### src/rtl/branch_hazard_controller.sv
// Decode-stage hazard sequencer: load/ALU-to-branch and load-use stalls,
// ID branch forwarding selects, taken-branch flush and a saturating stall counter.
module branch_hazard_controller #(
  parameter int          CNT_W    = 16,
  parameter logic [5:0]  OP_RTYPE = 6'b000000,
  parameter logic [5:0]  OP_BEQ   = 6'b000100,
  parameter logic [5:0]  OP_BNE   = 6'b000101,
  parameter logic [5:0]  OP_SW    = 6'b101011,
  parameter logic [5:0]  OP_J     = 6'b000010
) (
  input  logic             clk,
  input  logic             rst_n,
  input  logic [5:0]       operation,
  input  logic [4:0]       ifidRs,
  input  logic [4:0]       ifidRt,
  input  logic             idexRegWrite,
  input  logic             idexMemRead,
  input  logic [4:0]       idexWriteReg,
  input  logic             exmeRegWrite,
  input  logic             exmeMemtoReg,
  input  logic [4:0]       exmeWriteReg,
  input  logic             branchEqual,
  input  logic             hold,
  output logic             pcWrite,
  output logic             ifidWrite,
  output logic             idexBubble,
  output logic             ifidFlush,
  output logic             fwdRs,
  output logic             fwdRt,
  output logic             busy,
  output logic [CNT_W-1:0] stallCount
);

  typedef enum logic {RUN, STALL} stateT;

  logic [1:0] cnt;
  logic [1:0] cntNext;
  logic [1:0] need;
  stateT      state;
  logic       useRs, useRt, isBr, taken, stall;
  logic       idexMatch, exmeMatchRs, exmeMatchRt, exmeMatch;

  assign useRs = (operation != OP_J);
  assign useRt = (operation == OP_RTYPE) || (operation == OP_BEQ) ||
                 (operation == OP_BNE)   || (operation == OP_SW);
  assign isBr  = (operation == OP_BEQ) || (operation == OP_BNE);
  assign taken = (operation == OP_BEQ) ? branchEqual : !branchEqual;

  // Register 0 is hardwired, so it never produces a hazard or a forward.
  assign idexMatch   = (useRs && (idexWriteReg != 5'd0) && (ifidRs == idexWriteReg)) ||
                       (useRt && (idexWriteReg != 5'd0) && (ifidRt == idexWriteReg));
  assign exmeMatchRs = useRs && (exmeWriteReg != 5'd0) && (ifidRs == exmeWriteReg);
  assign exmeMatchRt = useRt && (exmeWriteReg != 5'd0) && (ifidRt == exmeWriteReg);
  assign exmeMatch   = exmeMatchRs || exmeMatchRt;

  always_comb begin
    need = 2'd0;
    if (isBr && idexMatch && idexRegWrite && idexMemRead)
      need = 2'd2;
    else if (isBr && idexMatch && idexRegWrite)
      need = 2'd1;
    else if (isBr && exmeMatch && exmeRegWrite && exmeMemtoReg)
      need = 2'd1;
    else if (!isBr && idexMatch && idexMemRead)
      need = 2'd1;
  end

  assign state = (cnt != 2'd0) ? STALL : RUN;
  assign stall = (state == STALL) || (need != 2'd0);

  always_ff @(posedge clk) begin
    if (!rst_n) begin
      cnt        <= 2'd0;
      stallCount <= '0;
    end else begin
      cnt <= cntNext;
      if (idexBubble && (stallCount != {CNT_W{1'b1}}))
        stallCount <= stallCount + CNT_W'(1);
    end
  end

  // Once in STALL the count runs down unconditionally; only RUN looks at need.
  always_comb begin
    cntNext = cnt;
    if (!hold) begin
      case (state)
        STALL:   cntNext = cnt - 2'd1;
        default: cntNext = (need != 2'd0) ? need - 2'd1 : 2'd0;
      endcase
    end
  end

  always_comb begin
    pcWrite    = 1'b0;
    ifidWrite  = 1'b0;
    idexBubble = 1'b1;
    ifidFlush  = 1'b0;
    fwdRs      = 1'b0;
    fwdRt      = 1'b0;
    busy       = 1'b0;
    if (rst_n) begin
      busy = (state == STALL);
      if (hold) begin
        idexBubble = 1'b0;
      end else begin
        pcWrite    = !stall;
        ifidWrite  = !stall;
        idexBubble = stall;
        ifidFlush  = isBr && !stall && taken;
        fwdRs      = isBr && exmeMatchRs && exmeRegWrite && !exmeMemtoReg;
        fwdRt      = isBr && exmeMatchRt && exmeRegWrite && !exmeMemtoReg;
      end
    end
  end

endmodule

### config.mk
export PLATFORM = ihp-sg13g2
export DESIGN_NAME = branch_hazard_controller
export DESIGN_NICKNAME = d
export VERILOG_FILES = /design/src/rtl/branch_hazard_controller.sv
export SDC_FILE = /design/constraint.sdc
export NUM_CORES = 1
export LEC_CHECK = 0
export BUFFER_PORTS_ARGS = -buffer_cell sg13g2_buf_2
export CAP_MARGIN = 0
export CORE_MARGIN = 24
export CORE_UTILIZATION = 55
export DETAILED_ROUTE_END_ITERATION = 7
export PLACE_DENSITY = 0.86
export SKIP_LAST_GASP = 1
export SYNTH_ARGS = -nofsm -noshare
export SYNTH_HDL_FRONTEND = slang
export SYNTH_SLANG_ARGS = --single-unit
### constraint.sdc
create_clock -name clk -period 3.2 [get_ports clk]
set_input_delay 0.32 -clock clk [delete_from_list [all_inputs] [get_ports clk]]
set_output_delay 0.32 -clock clk [all_outputs]
set_load 0.005 [all_outputs]
==> reports/metrics.yaml, run 1 <==
status: "finished clean"
dieArea_um2: 13700
routed_wl_mm: 5.90
tap_cells: 0
critPathCaptureType: "output port"
viasPerCell: 5.44
drtIter0Drc: 119
io_buffer_count: 56
grt_pass1_vias: 1509
maxCapViolCount: 0
cts_resized: 0
grt_max_degree: 9
topRoutingLayerUsed: "Metal4"
ys_dominant_reg_cell: "dfrbpq_1"
cts_sinks: 18
setup.worst_path.end: "idexBubble"
hold_class: "reg -> reg"
drive_gt1_frac: 0.261
ys_seq_elements: 18
wl_metal3_mm: 2.66
min_period_ps: 1760
r2r_start: "stallCount[2]"
p_leak_nw: 87.7
finalHoldViolations: 0
die_w_um: 117
syn2layout_area_growth_pct: 24.4
slew_violations: 0
setup_tns_ps: 0
fin_total_pwr_w: 0.000439
grt_overflow: 0
drv_fanout: 0
cts_root_buf: "buf_2"
io_pins: 57
r2r-end: "stallCount[8]"
start_kind: "primary input"
drt-pass1-iter-count: 4
fmax_ghz: 0.567
critPathArrivalTime_ps: 1440
ctsHoldBuffers: 0
insertion_delay_ps: 200
vias: 1458
post-route-period-util: 0.551
wl_metal2_mm: 3.17
ff2ff_setup_slack_ps: 1570
clockBufferDepth: 2
utilization: 0.737
numCtsBuffers: 5
core_um2: 4440
setup.worst_path.start: "idexWriteReg[2]"
dp_slack_ps: 1350
synthCells: 190
finalSetupViolations: 0
syn_avg_cell_area_um2: 13.8
fillers: 222
syn_area_um2: 2630
wl_metal4_um: 71
antenna_found_initial: 0
rsz0062_at_grt: "no"
crit_required_ps: 2880
remaining_drc_errors: 0
diodes: 0
cts_tree: "done"
final_nets: 302
ys_warn_count: 1
grt_pass1_wl_mm: 9.48
drtAntennaViolNets: 0
start_util: 0.592
path_class: "in -> out"
seq_area_frac_synth: 0.335
rows: 17
worst_slack_ps: 1440
die_h_um: 117
place_hpwl_mm: 4.98
p_per_area_nw_per_um2: 134
critPathMaxFanout: 6
wl_per_cell_um: 22.0
post-cts-setup-buffers: 0
reg2reg_depth: 8
max_slew_margin: 0.856
yosys.cell_types.count: 33
skew_ps: 8.97
peakVddDrop_mv: 1.55
clk_pin_slew_worst_paths_ps: 50
htreeDepth: 2
worstMarginPinSlew_ps: 360
gp_congestion: 0.572
grt_use_total: 0.0616
critical path, stage by stage:
cell,delay (ps)
buf_2,80
nor4_1,240
a22oi_1,110
nand4_1,100
a22oi_1,120
o21ai_1,270
nand2_1,100
buf_2,90
kinds of logic after synthesis:
| logic type | count (synthesis) | synth area share |
|---|---|---|
| AOI/OAI and AO/OA | 33 | 0.121 |
| buffers and inverters | 23 | 0.0635 |
| DFF | 18 | 0.335 |
| muxes | 4 | 0.0276 |
| xor gates and xnor gates | 20 | 0.110 |
| and+or+nand+nor | 91 | 0.340 |
| other | 1 | 0.00276 |
registers in the layout (all words and copies together), names as in the netlist:
register and cells:
stallCount 16, cnt 2
stage by stage:
step                      instance area [um^2]  cells  hold WS (ps)
after CTS                                 3270    268           298
after floorplan                           2750    207           269
after detailed placement                  3220    261           283
final                                     3270    268           297
after global placement                    3220    261           281
after global routing                      3270    268           315
synthesized netlist by cell type (5+ instances only):
cell | n | share of area
dfrbpq_1 | 18 | 0.34
inv_1 | 17 | 0.035
o21ai_1 | 17 | 0.059
xor2_1 | 16 | 0.088
nand2_1 | 15 | 0.041
nor2_1 | 14 | 0.039
a21oi_1 | 10 | 0.034
nand3_1 | 7 | 0.024
and2_1 | 6 | 0.021
nand4_1 | 5 | 0.021
nor3_1 | 5 | 0.017
nor4_1 | 5 | 0.021
or2_1 | 5 | 0.017
how the worst min path moves through the flow:
stage                 from     end  slack, ps  cells past startpoint
detailed placement  cnt[1]  cnt[1]        280                      1
finish              cnt[1]  cnt[1]        300                      1
global placement    cnt[1]  cnt[1]        280                      1
floorplan           cnt[1]  cnt[1]        270                      1
CTS                 cnt[1]  cnt[1]        300                      1
global route          hold  cnt[0]        320                      3
report_power, final:
group | internal, W | switching [W]
sequential | 0.000302 | 0.0000000793
clock | 0.0000329 | 0.0000503
combinational | 0.0000254 | 0.0000277
total | 0.000361 | 0.0000781
area by class of cell:
type	instances	area, um^2	area share
inverter	17	92.5	0.0283
timing repair buffer	60	537	0.164
sequential	18	882	0.269
tie	18	131	0.0399
clock buffer	5	45.4	0.0139
multi-input combinational	148	1570	0.481
clock inverter	2	10.9	0.00333
cells in the final DEF (no fill, tap or decap), drive strengths merged, types with 7 or more instances in the layout:
| cell | synthesis | layout |
|---|---|---|
| a21oi | 10 | 10 |
| buf | 6 | 65 |
| dfrbpq | 18 | 18 |
| inv | 17 | 19 |
| nand2 | 15 | 15 |
| nand3 | 7 | 7 |
| nor2 | 16 | 16 |
| o21ai | 17 | 17 |
| or2 | 7 | 7 |
| or3 | 7 | 7 |
| tiehi | 1 | 18 |
| xor2 | 16 | 16 |
layer usage:
metal   global-route usage  up-vias
Metal1                   -      805
Metal5                   0        -
Metal4                   0        0
Metal2               0.159      630
Metal3              0.0948       23
Note: power is estimated with default switching activity, not from simulation.
==> run 2, diff against run 1 <==
Settings changed: CORE_UTILIZATION 55 to 47, PLACE_DENSITY 0.86 to 0.78.
Clock period 3.2 ns to 1.5 ns, I/O delays scaled along.
==> reports/metrics.yaml, run 2 (synthesis gave the netlist of run 1 again) <==
status: "finished clean"
critical-path-max-stage-delay_ps: 160  # -110 ps
layoutNonFillerInstCount: 284  # +6.0%
critPathCaptureType: "output port"
power.internal_w: 0.000835  # +130%
reg2reg_depth: 9  # +1
power_switching_w: 0.000176  # +130%
io_pins: 57  # unchanged
cts_tree: "done"
utilization: 0.656  # -0.0812
gp_congestion: 0.534  # -6.7%
ctsHoldBuffers: 0  # unchanged
setup_tns_ps: 0  # unchanged
crit_required_ps: 1350  # -1530 ps
critPathMaxFanout: 5  # -1
largest_register_ffs: 16  # unchanged
max_slew_margin: 0.924  # +0.0674
syn2layout_area_growth_pct: 33.2
drv_fanout: 0  # unchanged
crit_path_frequent_cell: "buf_2"
core_um2: 5340  # +20%
final_common_cell: "buf_2"
drive_gt1_frac: 0.275  # +0.0135
die_w_um: 123  # +4.8%
wl_per_cell_um: 21.7  # -1.6%
diodes: 0  # unchanged
skew_ps: 2.12  # -6.85 ps
grt_max_degree: 9  # unchanged
fmax_ghz: 0.683
start_kind: "primary input"
r2r-end: "stallCount[8]"
fillers: 299  # +35%
p_seq_frac: 0.642  # -0.047
holdWs_ps: 164  # -133 ps
hold_class: "in -> reg"
grt_pass1_wl_mm: 9.33  # -1.6%
slew_violations: 0  # unchanged
grt_pass1_vias: 1508  # -0.066%
insertion_delay_ps: 190  # about the same
drtAntennaViolNets: 0  # unchanged
place_hpwl_mm: 4.95  # -0.57%
remaining_drc_errors: 0  # unchanged
cp_top_family: "buffers and inverters"
drtIter0Drc: 91  # -24%
numCtsBuffers: 5  # unchanged
final_nets: 318  # +5.3%
clockBufferDepth: 2  # unchanged
top_regs: "stallCount: 16 flops, cnt: 2 flops"
grt_overflow: 0  # unchanged
holdPathEnd: "cnt[1]"
antenna_found_initial: 0  # unchanged
viasPerCell: 5.45  # +0.13%
start_util: 0.492  # -0.100
switching_share: 0.174  # -0.00366
rows: 19  # +2
drt-pass1-iter-count: 4  # unchanged
worstHoldStart: "rst_n"
cts_sinks: 18  # unchanged
r2r_start: "stallCount[1]"
cts_root_buf: "buf_4"
dieArea_um2: 15100  # +9.9%
fin_total_pwr_w: 0.00101  # +130%
htreeDepth: 2  # unchanged
p_comb_frac: 0.121  # about the same
maxCapViolCount: 0  # unchanged
die_h_um: 123  # +4.8%
ff2ff_setup_slack_ps: 140  # -1430 ps
finalSetupViolations: 0  # unchanged
peakVddDrop_mv: 3.64  # +130%
grt_use_total: 0.0537  # -0.00789
final_cell_mix: "57 x buf_2, 19 x inv_1, 18 x dfrbpq_1, 18 x tiehi, 17 x o21ai_1"
tap_cells: 0  # unchanged
place_inst: 270  # +3.4%
p_leak_nw: 130  # +48%
top_register: "stallCount"
critPathBufInv: 5  # +3
vias: 1547  # +6.1%
p_per_area_nw_per_um2: 288  # +120%
path_class: "in -> out"
min_period_ps: 1470
worstPathCellList: "buf_2, nor3_2, nand3b_1, buf_1, or3_1, o21ai_1, o21ai_1, buf_2, buf_8, nand2_2, buf_2"
holdPathStages: 2  # +1
slowest_stage: "o21ai_1"
routed_wl_mm: 6.15  # +4.3%
critPathArrivalTime_ps: 1320  # -120 ps
finalHoldViolations: 0  # unchanged
clockPowerShare: 0.238  # +0.048
rsz0062_at_grt: "yes"
clk_pin_slew_worst_paths_ps: 40  # about the same
worstMarginPinSlew_ps: 191  # -169 ps
io_buffer_count: 56  # unchanged
post-route-period-util: 0.977
-- run 2: layout make-up --
type | instances | area, um^2 | share of cell area
inverter | 17 | 92.5 | 0.0264
clock buffer | 5 | 72.6 | 0.0207
timing repair buffer | 76 | 704 | 0.201
clock inverter | 2 | 10.9 | 0.00311
multi-input combinational | 148 | 1610 | 0.460
tie | 18 | 131 | 0.0373
sequential | 18 | 882 | 0.252
-- run 2: how the worst max path moves through the flow --
stage                    startpoint        endpoint  cells past startpoint
finish                 operation[5]      idexBubble                     11
global route           operation[5]      idexBubble                     11
CTS                    operation[5]      idexBubble                     10
detailed placement  idexWriteReg[4]  stallCount[12]                      9
global placement    idexWriteReg[4]  stallCount[12]                      9
floorplan             stallCount[2]   stallCount[1]                      8
-- run 2: power by group through the flow --
stage                     combinational, W  sequential [W]  clock (W)
after floorplan                  0.0000585        0.000656          0
after global placement            0.000111        0.000656          0
after detailed placement          0.000112        0.000656          0
after CTS                         0.000112        0.000648   0.000251
after global routing              0.000134        0.000648   0.000269
final                             0.000122        0.000649   0.000240
-- run 2: timing repair --
item | CTS | global route
setup endpoints to repair | 0 | 5
gates resized for setup | 0 | 7
setup buffers | 0 | 7
-- run 2: layer usage --
metal / wire [um] / GRT usage / share of wire / vias to the layer above
Metal1: - / - / - / 842
Metal2: 3430 / 0.143 / 0.56 / 671
Metal3: 2580 / 0.0795 / 0.42 / 34
Metal4: 144 / 0 / 0.023 / 0
Metal5: 0 / 0 / 0 / -
-- run 2: per-stage QoR --
step	instance area, um^2	setup slack [ps]
final	3500	34.8
after global routing	3500	-65.0
after CTS	3390	12.6
after detailed placement	3300	4.08
after global placement	3300	4.96
after floorplan	2750	160
